[src/rtl/lfsr_pkg.sv]
// -----------------------------------------------------------------------------
// lfsr_pkg
// Shared definitions for the LFSR stream generator:
//   - lfsr_fsm_e  : burst controller states (IDLE, LOAD, STREAM)
//   - TAPS_D4/16/35 : ready-made maximal-length feedback masks
//   - lfsr_step() : one Fibonacci step on a state of up to LFSR_MAX_W bits
// Tap mask convention: bit i set means polynomial term x^(i+1).
// -----------------------------------------------------------------------------
package lfsr_pkg;

    typedef enum logic [1:0] {
        IDLE   = 2'd0,
        LOAD   = 2'd1,
        STREAM = 2'd2
    } lfsr_fsm_e;

    // Widest LFSR the step helper can handle.
    localparam int LFSR_MAX_W = 64;

    localparam logic [3:0]  TAPS_D4  = 4'b1100;         // x^4 + x^3 + 1
    localparam logic [15:0] TAPS_D16 = 16'hB400;        // x^16 + x^14 + x^13 + x^11 + 1
    localparam logic [34:0] TAPS_D35 = 35'h4_0000_0002; // x^35 + x^2 + 1

    // One Fibonacci step: shift left, feed the parity of the tapped bits into
    // bit 0. The caller zero-extends its state/taps into the wide argument and
    // truncates the result back to its own degree; the mask keeps the result
    // clean for callers that keep the wide value.
    function automatic logic [LFSR_MAX_W-1:0] lfsr_step(
        input logic [LFSR_MAX_W-1:0] state,
        input logic [LFSR_MAX_W-1:0] taps,
        input int unsigned           degree
    );
        logic [LFSR_MAX_W-1:0] mask;
        logic                  fb;
        mask = (LFSR_MAX_W'(1) << degree) - LFSR_MAX_W'(1);
        fb   = ^(state & taps);
        return ((state << 1) | LFSR_MAX_W'(fb)) & mask;
    endfunction

endpackage

[src/rtl/lfsr_unroll.sv]
// -----------------------------------------------------------------------------
// lfsr_unroll
// Combinational OUT_WIDTH-step unrolling of a Fibonacci LFSR.
// Ports:
//   state      in  DEGREE     current LFSR state
//   word       out OUT_WIDTH  serial bits of the OUT_WIDTH steps, bit 0 first
//   next_state out DEGREE     state after OUT_WIDTH steps
// -----------------------------------------------------------------------------
module lfsr_unroll
    import lfsr_pkg::*;
#(
    parameter int                DEGREE    = 35,
    parameter logic [DEGREE-1:0] TAPS      = TAPS_D35,
    parameter int                OUT_WIDTH = 8
) (
    input  logic [DEGREE-1:0]    state,
    output logic [OUT_WIDTH-1:0] word,
    output logic [DEGREE-1:0]    next_state
);

    always_comb begin
        logic [DEGREE-1:0] cur;
        cur  = state;
        word = '0;
        for (int k = 0; k < OUT_WIDTH; k++) begin
            // The bit shifted out of the top is the serial output of this step.
            word[k] = cur[DEGREE-1];
            cur     = DEGREE'(lfsr_step(LFSR_MAX_W'(cur), LFSR_MAX_W'(TAPS), DEGREE));
        end
        next_state = cur;
    end

endmodule

[src/rtl/lfsr_stream_gen.sv]
// -----------------------------------------------------------------------------
// lfsr_stream_gen
// Parametrised Fibonacci LFSR pattern generator delivering counted bursts of
// OUT_WIDTH-bit words over a valid/ready stream.
//
// Optional feature macro: LFSR_ZERO_SEED_GUARD_EN
//   defined   : an all-zero seed write loads RST_SEED instead and SeedErr_SO
//               pulses for one cycle.
//   undefined : a zero seed is accepted (LFSR locks at zero), SeedErr_SO = 0.
//
// Ports:
//   Clk_CI      in  1          clock, rising edge
//   Rst_RBI     in  1          synchronous active-high reset
//   Start_SI    in  1          start a burst (IDLE only)
//   Len_DI      in  LEN_WIDTH  burst length in words, latched on Start
//   SeedWr_SI   in  1          seed write strobe (IDLE only)
//   Seed_DI     in  DEGREE     seed value
//   Data_DO     out OUT_WIDTH  output word, bit 0 = earliest LFSR bit
//   Valid_SO    out 1          Data_DO valid
//   Ready_SI    in  1          consumer accepts the word
//   Busy_SO     out 1          controller not IDLE
//   Done_SO     out 1          one-cycle pulse at end of burst
//   SeedErr_SO  out 1          one-cycle pulse after a zero seed write
// -----------------------------------------------------------------------------
module lfsr_stream_gen
    import lfsr_pkg::*;
#(
    parameter int                DEGREE    = 35,
    parameter logic [DEGREE-1:0] TAPS      = TAPS_D35,
    parameter logic [DEGREE-1:0] RST_SEED  = DEGREE'(1),
    parameter int                OUT_WIDTH = 8,
    parameter int                LEN_WIDTH = 16
) (
    input  logic                 Clk_CI,
    input  logic                 Rst_RBI,
    input  logic                 Start_SI,
    input  logic [LEN_WIDTH-1:0] Len_DI,
    input  logic                 SeedWr_SI,
    input  logic [DEGREE-1:0]    Seed_DI,
    output logic [OUT_WIDTH-1:0] Data_DO,
    output logic                 Valid_SO,
    input  logic                 Ready_SI,
    output logic                 Busy_SO,
    output logic                 Done_SO,
    output logic                 SeedErr_SO
);

    lfsr_fsm_e             fsm_q, fsm_d;
    logic [DEGREE-1:0]     state_q, state_d;
    logic [LEN_WIDTH-1:0]  remaining_q, remaining_d;
    logic [OUT_WIDTH-1:0]  data_q, data_d;
    logic                  valid_q, valid_d;
    logic                  done_q, done_d;
    logic [DEGREE-1:0]     seed_eff;
    logic [OUT_WIDTH-1:0]  unroll_word;
    logic [DEGREE-1:0]     unroll_next;

    lfsr_unroll #(
        .DEGREE    (DEGREE),
        .TAPS      (TAPS),
        .OUT_WIDTH (OUT_WIDTH)
    ) u_unroll (
        .state      (state_q),
        .word       (unroll_word),
        .next_state (unroll_next)
    );

`ifdef LFSR_ZERO_SEED_GUARD_EN
    logic seed_zero;
    logic seed_err_q, seed_err_d;
    assign seed_zero = (Seed_DI == '0);
    // A zero state would lock the LFSR; substitute the reset seed.
    assign seed_eff  = seed_zero ? RST_SEED : Seed_DI;
`else
    assign seed_eff  = Seed_DI;
`endif

    always_comb begin
        fsm_d       = fsm_q;
        state_d     = state_q;
        remaining_d = remaining_q;
        data_d      = data_q;
        valid_d     = valid_q;
        done_d      = 1'b0;
`ifdef LFSR_ZERO_SEED_GUARD_EN
        seed_err_d  = 1'b0;
`endif
        case (fsm_q)
            IDLE: begin
                // Seed lands in state_q before LOAD runs, so a simultaneous
                // Start generates word 0 from the new seed.
                if (SeedWr_SI) begin
                    state_d = seed_eff;
`ifdef LFSR_ZERO_SEED_GUARD_EN
                    seed_err_d = seed_zero;
`endif
                end
                if (Start_SI) begin
                    if (Len_DI != '0) begin
                        remaining_d = Len_DI;
                        fsm_d       = LOAD;
                    end else begin
                        done_d = 1'b1;
                    end
                end
            end
            LOAD: begin
                data_d  = unroll_word;
                state_d = unroll_next;
                valid_d = 1'b1;
                fsm_d   = STREAM;
            end
            STREAM: begin
                if (valid_q && Ready_SI) begin
                    remaining_d = remaining_q - LEN_WIDTH'(1);
                    if (remaining_q == LEN_WIDTH'(1)) begin
                        valid_d = 1'b0;
                        done_d  = 1'b1;
                        fsm_d   = IDLE;
                    end else begin
                        // Refill in the handshake cycle for 1 word/cycle.
                        data_d  = unroll_word;
                        state_d = unroll_next;
                    end
                end
            end
            default: begin
                fsm_d   = IDLE;
                valid_d = 1'b0;
            end
        endcase
    end

    always_ff @(posedge Clk_CI) begin
        if (Rst_RBI) begin
            fsm_q       <= IDLE;
            state_q     <= RST_SEED;
            remaining_q <= '0;
            data_q      <= '0;
            valid_q     <= 1'b0;
            done_q      <= 1'b0;
        end else begin
            fsm_q       <= fsm_d;
            state_q     <= state_d;
            remaining_q <= remaining_d;
            data_q      <= data_d;
            valid_q     <= valid_d;
            done_q      <= done_d;
        end
    end

`ifdef LFSR_ZERO_SEED_GUARD_EN
    always_ff @(posedge Clk_CI) begin
        if (Rst_RBI) begin
            seed_err_q <= 1'b0;
        end else begin
            seed_err_q <= seed_err_d;
        end
    end
    assign SeedErr_SO = seed_err_q;
`else
    assign SeedErr_SO = 1'b0;
`endif

    assign Data_DO  = data_q;
    assign Valid_SO = valid_q;
    assign Busy_SO  = (fsm_q != IDLE);
    assign Done_SO  = done_q;

endmodule
[config.mk]
export PLATFORM = asap7
export DESIGN_NAME = lfsr_stream_gen
export DESIGN_NICKNAME = d
export VERILOG_FILES = /design/src/rtl/lfsr_pkg.sv /design/src/rtl/lfsr_unroll.sv /design/src/rtl/lfsr_stream_gen.sv
export SDC_FILE = /design/constraint.sdc
export NUM_CORES = 1
export LEC_CHECK = 0
export BUFFER_PORTS_ARGS = -buffer_cell BUFx2_ASAP7_75t_R
export CAP_MARGIN = 30
export CORE_ASPECT_RATIO = 2
export CORE_MARGIN = 1.5
export CORE_UTILIZATION = 58
export CORNER = BC
export DETAILED_ROUTE_END_ITERATION = 12
export PLACE_DENSITY_LB_ADDON = 0.1
export SYNTH_ARGS = -nofsm -noshare
export SYNTH_HDL_FRONTEND = slang
export SYNTH_HIERARCHICAL = 1
export SYNTH_MINIMUM_KEEP_SIZE = 0
export SYNTH_SLANG_ARGS = --single-unit
[constraint.sdc]
# times in ps, capacitances in fF
create_clock -name Clk_CI -period 226 [get_ports Clk_CI]
set_input_delay 22.6 -clock Clk_CI [delete_from_list [all_inputs] [get_ports Clk_CI]]
set_output_delay 22.6 -clock Clk_CI [all_outputs]
set_load 10 [all_outputs]
* Word level (Yosys, flattened, before mapping)
Index checks and enable logic that the tools add are counted.
Widths: inputs -> output; s select.
** Word-level totals
- Register bits :: 63
- Latch bits :: 0
- Memory bits (writable) :: 0
- Memory bits (read-only) :: 0
- Output and inout bits :: 12
- Logic and storage cells :: 69
- Memories :: 0
** Operators by class
- $add $sub $neg :: 1
- Multiply operators :: 0
- Div/mod/pow operators :: 0
- Order comparisons :: 0
- Equality and inequality tests :: 9
- Shift-type cells :: 0
- Mux-type cells :: 24
- Bitwise operators :: 9
- Reduce and logical (&&, ||, !) cells :: 20
** Operators by type and width (count)
- $reduce_xor 64->1 :: 8
- $or 35x1->35 :: 8
- $mux 35 :: 3
- $pmux 35 s3 :: 1
- $mux 16 :: 3
- $pmux 16 s2 :: 1
- $eq 16x1->1 const B :: 1
- $mux 8 :: 2
- $pmux 8 s2 :: 1
- $reduce_bool 16->1 :: 1
- $sub 16x1->16 const B :: 1
- $ne 2x2->1 const B :: 6
- $reduce_and 4->1 :: 3
- $mux 2 :: 4
- $mux 1 :: 6
- $pmux 2 s3 :: 1
- $reduce_and 3->1 :: 2
- $reduce_bool 2->1 :: 3
- $pmux 1 s3 :: 1
- $reduce_bool 3->1 :: 1
- $eq 2x1->1 const B :: 1
- $eq 2x2->1 const B :: 1
- $logic_not 2->1 :: 1
- $pmux 1 s2 :: 1
- other kinds (2) :: 2

* Longest topological paths before layout
Gate-level depths: netlist of run 1.
- Depth in word-level cells :: 19
- Depth in mapped cells :: 8

* Cells and area by module
Netlist of run 1, hierarchy kept.
** Modules (own cells, without submodules)
- lfsr_stream_gen :: instances 1, cells each 396, area each 50.403 um2
- lfsr_unroll :: instances 1, cells each 46, area each 4.214 um2

* Least setup slack after synthesis of run 1
OpenSTA, ideal clock, no wires.
- Path type :: reg2reg
- Start :: reg remaining_q[4]
- End :: reg state_q[29]
- Setup time :: 15.2 ps
- Data arrival time :: 197.2 ps
- Path slack :: 13.6 ps
- Cell stages (with the launch flop) :: 8
- Cells stage by stage :: DFFHQNx1 > AND5x1 > AND3x1 > AO21x1 > BUFx3 > BUFx3 > AO221x1 > OA211x2
** On the way
- Cells in the longest elaborated chain, start to end :: 3
** RTL lines
- start: declaration :: RTL line lfsr_stream_gen.sv:50 : logic [LEN_WIDTH-1:0] remaining_q, remaining_d;
- start signal: assignment :: RTL line lfsr_stream_gen.sv:145 : remaining_q <= remaining_d;
- $eq 16x1->1 :: RTL line lfsr_stream_gen.sv:116 : if (remaining_q == LEN_WIDTH'(1)) begin
- $ne 2x2->1 (no source line)
- $reduce_and 4->1 (no source line)
- end signal: assignment :: RTL line lfsr_stream_gen.sv:144 : state_q <= state_d;
- end: declaration :: RTL line lfsr_stream_gen.sv:49 : logic [DEGREE-1:0] state_q, state_d;
Every way passes these cells.
A chain may end at the register's enable or synchronous reset.

* Worst setup path in the final report of run 1
- Start :: reg remaining_q[9]
- End :: reg state_q[2]
Same word-level chain as after synthesis.

==> metrics.yaml, run 1 <==
outcome: "completed"
seq_area_frac_synth: 0.336
grt_first_pass_wirelength_um: 1910
postCtsSetupBuffers: 0
final.period_utilization: 0.978
grt_usage: 0.0893
n_fill_cell: 535
internal_power_mw: 0.983
clk_latency_ps: 47
m2_length_um: 379
root_buffer: "BUFx4"
drv_cap: 0
worst_path_max_delay_cell: "DFFHQNx1"
drive_gt1_frac: 0.465
power_density_nw_per_um2: 23400
num_io_pins: 68
dieArea_um2: 165
worst_slew_pin_slew_ps: 92.8
required_ps: 264
num_vias: 4088
yosysTopAreaCellShare: 0.336
setup_viol: 0
place_inst: 561
synthTopCellsByArea: "DFFHQNx1 34%, OA211x2 9.6%, AO221x1 9.3%"
synthFlopType: "DFFHQNx1"
slew_violations: 0
avgRoutedWirePerCell_um: 2.09
start_util: 0.595
clockBufferDepth: 2
cts_buffers: 9
holdBufCountCts: 0
cts.clk_slew.worst_paths_ps: 17
final_nets: 528
grt_busiest_layer: "M3"
clock.fmax_mhz: 4530
pwr-share-clk: 0.253
grt_max_degree: 46
crit_type: "reg2reg"
cts.repair.resized: 0
grt.overflow.total: 0
synth_area_um2: 54.6
final_core_util: 0.666
use_m4: 0.0241
use_m2: 0.163
hold_ws_ps: 1.46
cts.sinks: 63
syn_nets: 498
core_area_um2: 91.9
yosysWarnings: 33
ys_types: 31
wl_m4_um: 98
syn_avg_cell_area_um2: 0.124
routed_wl_um: 1210
arrival_ps: 259
vias_per_cell: 7.08
slowest_delay_ps: 46
die_w_um: 9.86
finalNonFillerCells: 577
finalClockSkew_ps: 3.49
multi_input_area_um2: 28.2
syn-instance-count: 442
area_growth_pct: 12.1
drt_first_pass_iters: 5
fin_crit_ps: 221
grt_pass1_vias: 3884
peakVddDrop_mv: 5.14
switching_share: 0.313
start_kind: "flip-flop"
p_seq_frac: 0.377
hold_path_class: "in2reg"
p_comb_frac: 0.370
cp_cell_sequence: "AND4x1 -> AND3x1 -> AO21x1 -> BUFx6f -> AO221x1 -> OA211x2"
max_slew_margin: 0.710
synth_most_common_cell: "DFFHQNx1"
rsz0062_at_grt: "false"
ctsHtreeMaxLevel: 3
crit_fanout: 45
hpwl_um: 906
numPortBuffers: 66
wl_m3_um: 664
fp.dieH_um: 16.7
synth_seq_cells: 63
end_kind: "flip-flop"
cts_tree: "built"
leakage_nw: 36.2
synthArstFlopShare: 0
routabilityCongestion: 0.570
seqCellArea_um2: 18.4
drtIter0Drc: 200
dpl_cell_area_um2: 59.2
grt_use_m3: 0.200
synth_top_area_cell: "DFFHQNx1"
row_count: 50
fin_area_um2: 61.2
switchingPower_mw: 0.449
antenna_left: 0
finalHoldViolations: 0
drcViolationCount: 0
tns_ps: 0
synthTopCellsByCount: "63 x DFFHQNx1, 60 x BUFx2, 56 x INVx1"
insertedDiodeCount: 0
==> power groups by stage <==
stage,Clock (mW),Combinational (mW),Sequential [mW]
floorplan,0,0.480,0.552
global placement,0,0.523,0.552
detailed placement,0,0.526,0.553
CTS,0.364,0.528,0.539
global route,0.376,0.549,0.542
finish,0.363,0.529,0.540
==> placed cells by master (no fill, tap or decap), types with 2 or more instances in the layout <==
master / synthesis / routed
AND2x2: 46 / 46
AND3x1: 10 / 10
AND4x1: 10 / 10
AO21x1: 23 / 23
AO221x1: 35 / 35
AO32x1: 12 / 12
AOI21x1: 5 / 5
AOI221x1: 5 / 5
BUFx12: 0 / 3
BUFx2: 60 / 68
BUFx3: 7 / 19
BUFx4: 0 / 9
BUFx6f: 2 / 5
DFFHQNx1: 63 / 61
DFFHQNx2: 0 / 2
INVx1: 56 / 56
NAND2x1: 4 / 4
NAND2x2: 3 / 3
NOR2x1: 13 / 13
OA211x2: 45 / 45
OA21x2: 8 / 8
OAI21x1: 10 / 10
OR3x1: 2 / 2
OR4x1: 4 / 4
XNOR2x2: 6 / 6
XOR2x2: 4 / 4
==> final timing paths <==
kind,startpoint,endpoint,slack [ps],depth (start not counted)
worst min-delay path,Start_SI,Done_SO,1,3
worst min register to register,Valid_SO,Valid_SO,48,1
worst max-delay path,remaining_q[9],state_q[2],5,6
worst max register to register,remaining_q[9],state_q[2],5,6
==> sequential cells by signal, indices dropped and copies added, names as in the netlist <==
register     flops
Done_SO          1
Valid_SO         1
fsm_q            2
Data_DO          8
remaining_q     16
state_q         35
==> cells by family (layout without fill, tap and decap cells) <==
| family | count (synthesis) | count (layout) | share of synthesized area |
|---|---|---|---|
| compound gates | 144 | 144 | 0.322 |
| other cells | 1 | 1 | 0.000801 |
| buf+inv | 128 | 163 | 0.147 |
| simple gates | 95 | 95 | 0.162 |
| xor+xnor | 11 | 11 | 0.0326 |
| flops | 63 | 63 | 0.336 |
==> routing by layer <==
layer / part of all wire / vias up
M1: - / 1599
M2: 0.31 / 2151
M3: 0.55 / 279
M4: 0.081 / 59
M5: 0.052 / 0
M6: 0 / 0
M7: 0 / -
==> area by class of cell <==
class,instances,area share
Sequential cell,63,0.301
Tie cell,1,0.000715
Timing Repair Buffer,90,0.118
Tap cell,100,0.0476
Clock inverter,1,0.00119
Clock buffer,15,0.0307
Inverter,57,0.0410
Multi-Input combinational cell,250,0.460
==> through the flow <==
step | setup slack, ps | power, mW
global route | 0.877 | 1.47
global placement | 4.36 | 1.08
detailed placement | 3.68 | 1.08
finish | 5.05 | 1.43
floorplan | 13.6 | 1.03
CTS | 4.68 | 1.43
==> critical path: cells and delay by family (launching register included) <==
family          cells  cell delay, ps
compound gates      3              74
buf+inv             1              28
flops               1              46
simple gates        2              55
Power figures use the tool's default switching activity.
==> run 2: changes to the inputs <==
--- a/config.mk
+++ b/config.mk
@@ -9,7 +9,7 @@
 export CAP_MARGIN = 30
 export CORE_ASPECT_RATIO = 2
 export CORE_MARGIN = 1.5
-export CORE_UTILIZATION = 58
+export CORE_UTILIZATION = 50
 export CORNER = BC
 export DETAILED_ROUTE_END_ITERATION = 12
 export PLACE_DENSITY_LB_ADDON = 0.1
==> run 2 against run 1 <==
Effect of this change: wire length is 2.3% higher; via count grew 0.95%; die area is 12% higher; core utilization fell by 8.8 points; flip-flop and latch count stayed put; critical endpoint is now state_q[16]; largest power group is now combinational cells.
==> metrics.yaml, run 2 (synthesis gave the netlist of run 1 again) <==
holdBufCountCts: 0
worst_path_max_delay_cell: "DFFHQNx1"
max_slew_margin: 0.662
grt.overflow.total: 0
crit_type: "reg2reg"
finalClockSkew_ps: 3.37
r2r_start: "fsm_q[0]"
routabilityCongestion: 0.543
crit_fanout: 34
drt_first_pass_iters: 6
die_w_um: 10.4
slowest_delay_ps: 57
area_growth_pct: 13.5
arrival_ps: 257
insertedDiodeCount: 0
cts.clk_slew.worst_paths_ps: 17
drcViolationCount: 0
startpoint: "fsm_q[0]"
required_ps: 264
fp.dieH_um: 17.8
largest_register_ffs: 35
num_io_pins: 68
clk_latency_ps: 47
worst_slew_pin_slew_ps: 108
tns_ps: 0
power_density_nw_per_um2: 24200
drive_gt1_frac: 0.465
start_kind: "flip-flop"
cts.sinks: 63
dieArea_um2: 185
ctsHtreeMaxLevel: 3
row_count: 54
setup_viol: 0
hold_path_class: "in2reg"
fin_ws_ps: 7.56
drv_cap: 0
clockBufferDepth: 2
cts_buffers: 9
root_buffer: "BUFx4"
core_area_um2: 107
finalHoldViolations: 0
outcome: "completed"
final.period_utilization: 0.967
start_util: 0.510
postCtsSetupBuffers: 0
dpl_cell_area_um2: 59.7
rsz0062_at_grt: "false"
worstHoldStart: "Start_SI"
grt_pass1_vias: 3968
cp_num_buf_inv: 1
peakVddDrop_mv: 6.15
fin_crit_ps: 218
clock.fmax_mhz: 4580
dp_slack_ps: 6.49
top_register: "state_q"
final_nets: 531
cts.repair.resized: 0
num_vias: 4127
routed_wl_um: 1230
hpwl_um: 930
avgRoutedWirePerCell_um: 2.10
grt_max_degree: 57
grt_usage: 0.0799
fin_area_um2: 62.0
cp_top_family: "simple AND/OR/NAND/NOR gates"
cp_cell_sequence: "INVx2 -> OR4x1 -> AO21x1 -> NAND2x2 -> OA211x2"
slew_violations: 0
vias_per_cell: 7.02
leakage_nw: 36.8
antenna_left: 0
numPortBuffers: 66
drtIter0Drc: 98
cts_tree: "built"
power.total_mw: 1.50
final_cell_mix: "67 x BUFx2, 63 x DFFHQNx1, 56 x INVx1, 46 x AND2x2, 45 x OA211x2"
grt_first_pass_wirelength_um: 1900
final_common_cell: "BUFx2"
end_kind: "flip-flop"
-- run 2: cell type report --
type,count,area [µm²]
fill,612,45.1
multi-input combinational,250,28.2
sequential,63,18.4
timing repair buffer,93,7.41
tap,108,3.15
inverter,57,2.51
clock buffer,14,2.13
clock inverter,2,0.175
tie,1,0.0437
-- run 2: per-stage QoR --
| step | std cells | util | hold slack (ps) |
|---|---|---|---|
| finish | 588 | 0.579 | 1.31 |
| global route | 588 | 0.579 | 0.308 |
| CTS | 588 | 0.579 | 1.25 |
| detailed placement | 572 | 0.557 | 45.3 |
| global placement | 572 | 0.557 | 46.3 |
| floorplan | 442 | - | 35.7 |
-- run 2: power by group --
part	switching, mW	internal, mW	leakage, nW
Sequential	0.0269	0.510	10.1
Combinational	0.270	0.270	24.7
Clock	0.169	0.254	2.00
Total	0.465	1.03	36.8
-- run 2: worst paths after layout --
kind                                     to  slack, ps  cells after the start
worst min register to register     Valid_SO         47                      1
worst max register to register  state_q[16]          8                      5
worst min-delay path                Done_SO          1                      3
worst max-delay path            state_q[16]          8                      5
-- run 2: per-layer routing --
| metal | GRT usage | wire [µm] | vias up |
|---|---|---|---|
| M1 | - | - | 1605 |
| M2 | 0.142 | 385 | 2210 |
| M3 | 0.184 | 682 | 261 |
| M4 | 0.0249 | 109 | 51 |
| M5 | 0.0333 | 57 | 0 |
| M6 | 0 | 0 | 0 |
| M7 | 0 | 0 | - |
-- run 2: worst min-delay path, delay by kind of cell --
| family | cells | cell delay [ps] |
|---|---|---|
| AO/OA/AOI/OAI | 1 | 14 |
| buffers and inverters | 1 | 12 |
| AND/OR/NAND/NOR | 1 | 12 |
==> run 3: changes to the inputs <==
--- a/config.mk
+++ b/config.mk
@@ -8,13 +8,10 @@
 export BUFFER_PORTS_ARGS = -buffer_cell BUFx2_ASAP7_75t_R
 export CAP_MARGIN = 30
 export CORE_ASPECT_RATIO = 2
-export CORE_MARGIN = 1.5
 export CORE_UTILIZATION = 50
 export CORNER = BC
 export DETAILED_ROUTE_END_ITERATION = 12
 export PLACE_DENSITY_LB_ADDON = 0.1
 export SYNTH_ARGS = -nofsm -noshare
 export SYNTH_HDL_FRONTEND = slang
-export SYNTH_HIERARCHICAL = 1
-export SYNTH_MINIMUM_KEEP_SIZE = 0
 export SYNTH_SLANG_ARGS = --single-unit
==> constraint.sdc (replaced) <==
# times in ps, capacitances in fF
create_clock -name Clk_CI -period 246 [get_ports Clk_CI]
set_input_delay 24.6 -clock Clk_CI [delete_from_list [all_inputs] [get_ports Clk_CI]]
set_output_delay 24.6 -clock Clk_CI [all_outputs]
set_load 10 [all_outputs]
==> run 3 against run 2 <==
Effect of this change: count of clock-buffer cells in the layout is the same; maximum frequency shrank 5.5%; clock power shrank 20%; first-iteration DRC count is 19% lower; cell count down 0.34%.
==> metrics.yaml, run 3 <==
grt_first_pass_wirelength_um: 1960
required_ps: 279
leakage_nw: 35.6
fin_crit_ps: 231
num_vias: 4002
ctsHtreeMaxLevel: 3
m2_length_um: 377
cts.sinks: 63
fin_ws_ps: 14.9
final.period_utilization: 0.939
wl_m4_um: 82
cp_num_cells: 5
final_cell_mix: "70 x BUFx2, 63 x DFFHQNx1, 43 x AO21x1, 41 x NOR2x1, 39 x AND3x1"
synth_most_common_cell: "DFFHQNx1"
routed_wl_um: 1220
hold_path_class: "in2reg"
start_util: 0.509
root_buffer: "BUFx4"
synth_area_um2: 54.5
synthTopCellsByCount: "63 x DFFHQNx1, 43 x AO21x1, 41 x NOR2x1"
power_density_nw_per_um2: 19000
yosysTopAreaCellShare: 0.337
worstHoldStart: "Seed_DI[3]"
holdPathStages: 4
cp_top_family: "simple AND/OR/NAND/NOR gates"
syn_avg_cell_area_um2: 0.132
ys_types: 44
cp_num_buf_inv: 0
reg2reg_to: "state_q[3]"
worst_slew_pin_slew_ps: 115
r2r_slack_ps: 15
worst_path_max_delay_cell: "DFFHQNx1"
vias_per_cell: 6.83
row_count: 54
syn-instance-count: 412
syn_nets: 468
end_kind: "flip-flop"
drtIter0Drc: 79
r2r_start: "remaining_q[4]"
slowest_delay_ps: 52
routabilityCongestion: 0.555
grt_max_degree: 48
drt_first_pass_iters: 4
max_slew_margin: 0.641
crit_fanout: 28
grt_pass1_vias: 3997
clk_latency_ps: 46
fp.dieH_um: 16.8
synth_seq_cells: 63
whs_endpoint: "state_q[3]"
numPortBuffers: 66
finalHoldViolations: 0
start_kind: "flip-flop"
wl_m3_um: 715
cts_buffers: 9
area_growth_pct: 15.9
yosysWarnings: 1
seqCellArea_um2: 18.4
cp_cell_sequence: "AND3x2 -> AND5x2 -> AO21x2 -> NAND2x2 -> OAI22x1"
hpwl_um: 932
drcViolationCount: 0
grt.overflow.total: 0
dieArea_um2: 157
multi_input_area_um2: 31.7
finalClockSkew_ps: 2.72
final_common_cell: "BUFx2"
top_register: "state_q"
crit_type: "reg2reg"
synthArstFlopShare: 0
cts.clk_slew.worst_paths_ps: 16
avgRoutedWirePerCell_um: 2.09
clockBufferDepth: 2
cts_tree: "built"
antenna_left: 0
peakVddDrop_mv: 6.45
tns_ps: 0
insertedDiodeCount: 0
drive_gt1_frac: 0.333
cts.repair.resized: 0
n_fill_cell: 598
synthTopCellsByArea: "DFFHQNx1 34%, AOI211x1 8.7%, AO21x1 6.9%"
outcome: "completed"
slew_violations: 0
core_area_um2: 107
synth_top_area_cell: "DFFHQNx1"
dp_slack_ps: 18.3
largest_register_ffs: 35
rsz0062_at_grt: "false"
clock.fmax_mhz: 4330
die_w_um: 9.38
synthFlopType: "DFFHQNx1"
setup_viol: 0
drv_cap: 0
num_io_pins: 68
grt_usage: 0.0987
ff2ff_path_depth: 5
arrival_ps: 264
final_nets: 530
seq_area_frac_synth: 0.337
==> run 3: cell types whose count changed in the layout (fill, tap and decap cells not counted), sizes merged, moves of 6 or more <==
| cell | change |
|---|---|
| INV | -28 |
| OA211 | -32 |
| AND3 | +30 |
| NOR2 | +28 |
| AOI211 | +27 |
| AO221 | -30 |
| AO21 | +21 |
| AND2 | -37 |
| NAND2 | +6 |
| BUF | -8 |
==> run 3: logic make-up (layout without fill, tap and decap cells) <==
logic type | after synthesis | in the layout | share of synthesized area
buffers and inverters | 64 | 130 | 0.0805
xor gates and xnor gates | 7 | 7 | 0.0206
DFF | 63 | 63 | 0.337
AOI/OAI and AO/OA | 145 | 145 | 0.334
and+or+nand+nor | 132 | 132 | 0.227
other | 1 | 1 | 0.000803
==> run 3: area by class of cell <==
type                            instances  area share
Clock buffer                           14      0.0300
Clock inverter                          1     0.00115
Inverter                               30      0.0208
Multi-Input combinational cell        284       0.502
Sequential cell                        63       0.291
Tap cell                              108      0.0499
Tie cell                                1    0.000693
Timing Repair Buffer                   85       0.105
==> run 3: metal layers <==
layer	global-route usage	vias to the layer above	share of wire
M1	-	1617	-
M2	0.178	2130	0.31
M3	0.234	205	0.59
M4	0.0253	50	0.067
M5	0.0342	0	0.038
M6	0	0	0
M7	0	-	0
==> run 3: worst max path at each step <==
stage	startpoint	end	slack, ps
4_1_cts	remaining_q[4]	state_q[3]	18
6_report	remaining_q[4]	state_q[3]	15
3_3_place_gp	fsm_q[0]	state_q[8]	22
3_5_place_dp	fsm_q[0]	state_q[26]	18
2_1_floorplan	fsm_q[0]	remaining_q[11]	28
5_1_grt	remaining_q[4]	state_q[3]	8
==> run 3: metrics by stage <==
step	area (µm²)	std cells	hold slack, ps	util	total power, mW
final	63.1	586	2.65	0.590	1.20
after global placement	60.9	568	40.4	0.569	0.874
after detailed placement	60.9	568	41.4	0.569	0.875
after CTS	63.1	586	1.71	0.590	1.20
after global routing	63.1	586	0.870	0.590	1.23
after floorplan	54.5	412	29.4	-	0.816
==> run 3: power breakdown <==
group / total [mW] / switching [mW] / internal [mW]
combinational: 0.378 / 0.206 / 0.172
clock: 0.337 / 0.143 / 0.195
sequential: 0.487 / 0.0383 / 0.449
total: 1.20 / 0.386 / 0.816
==> run 3: tightest hold or removal path, delay by kind of cell <==
family | cells | cell delay (ps)
compound gates | 2 | 18
buf+inv | 1 | 11
simple gates | 1 | 7
==> run 3: repair_timing <==
action                    in CTS  in global routing
setup buffers                  0                  0
hold endpoints to repair       3                  0
hold buffers                   3                  0
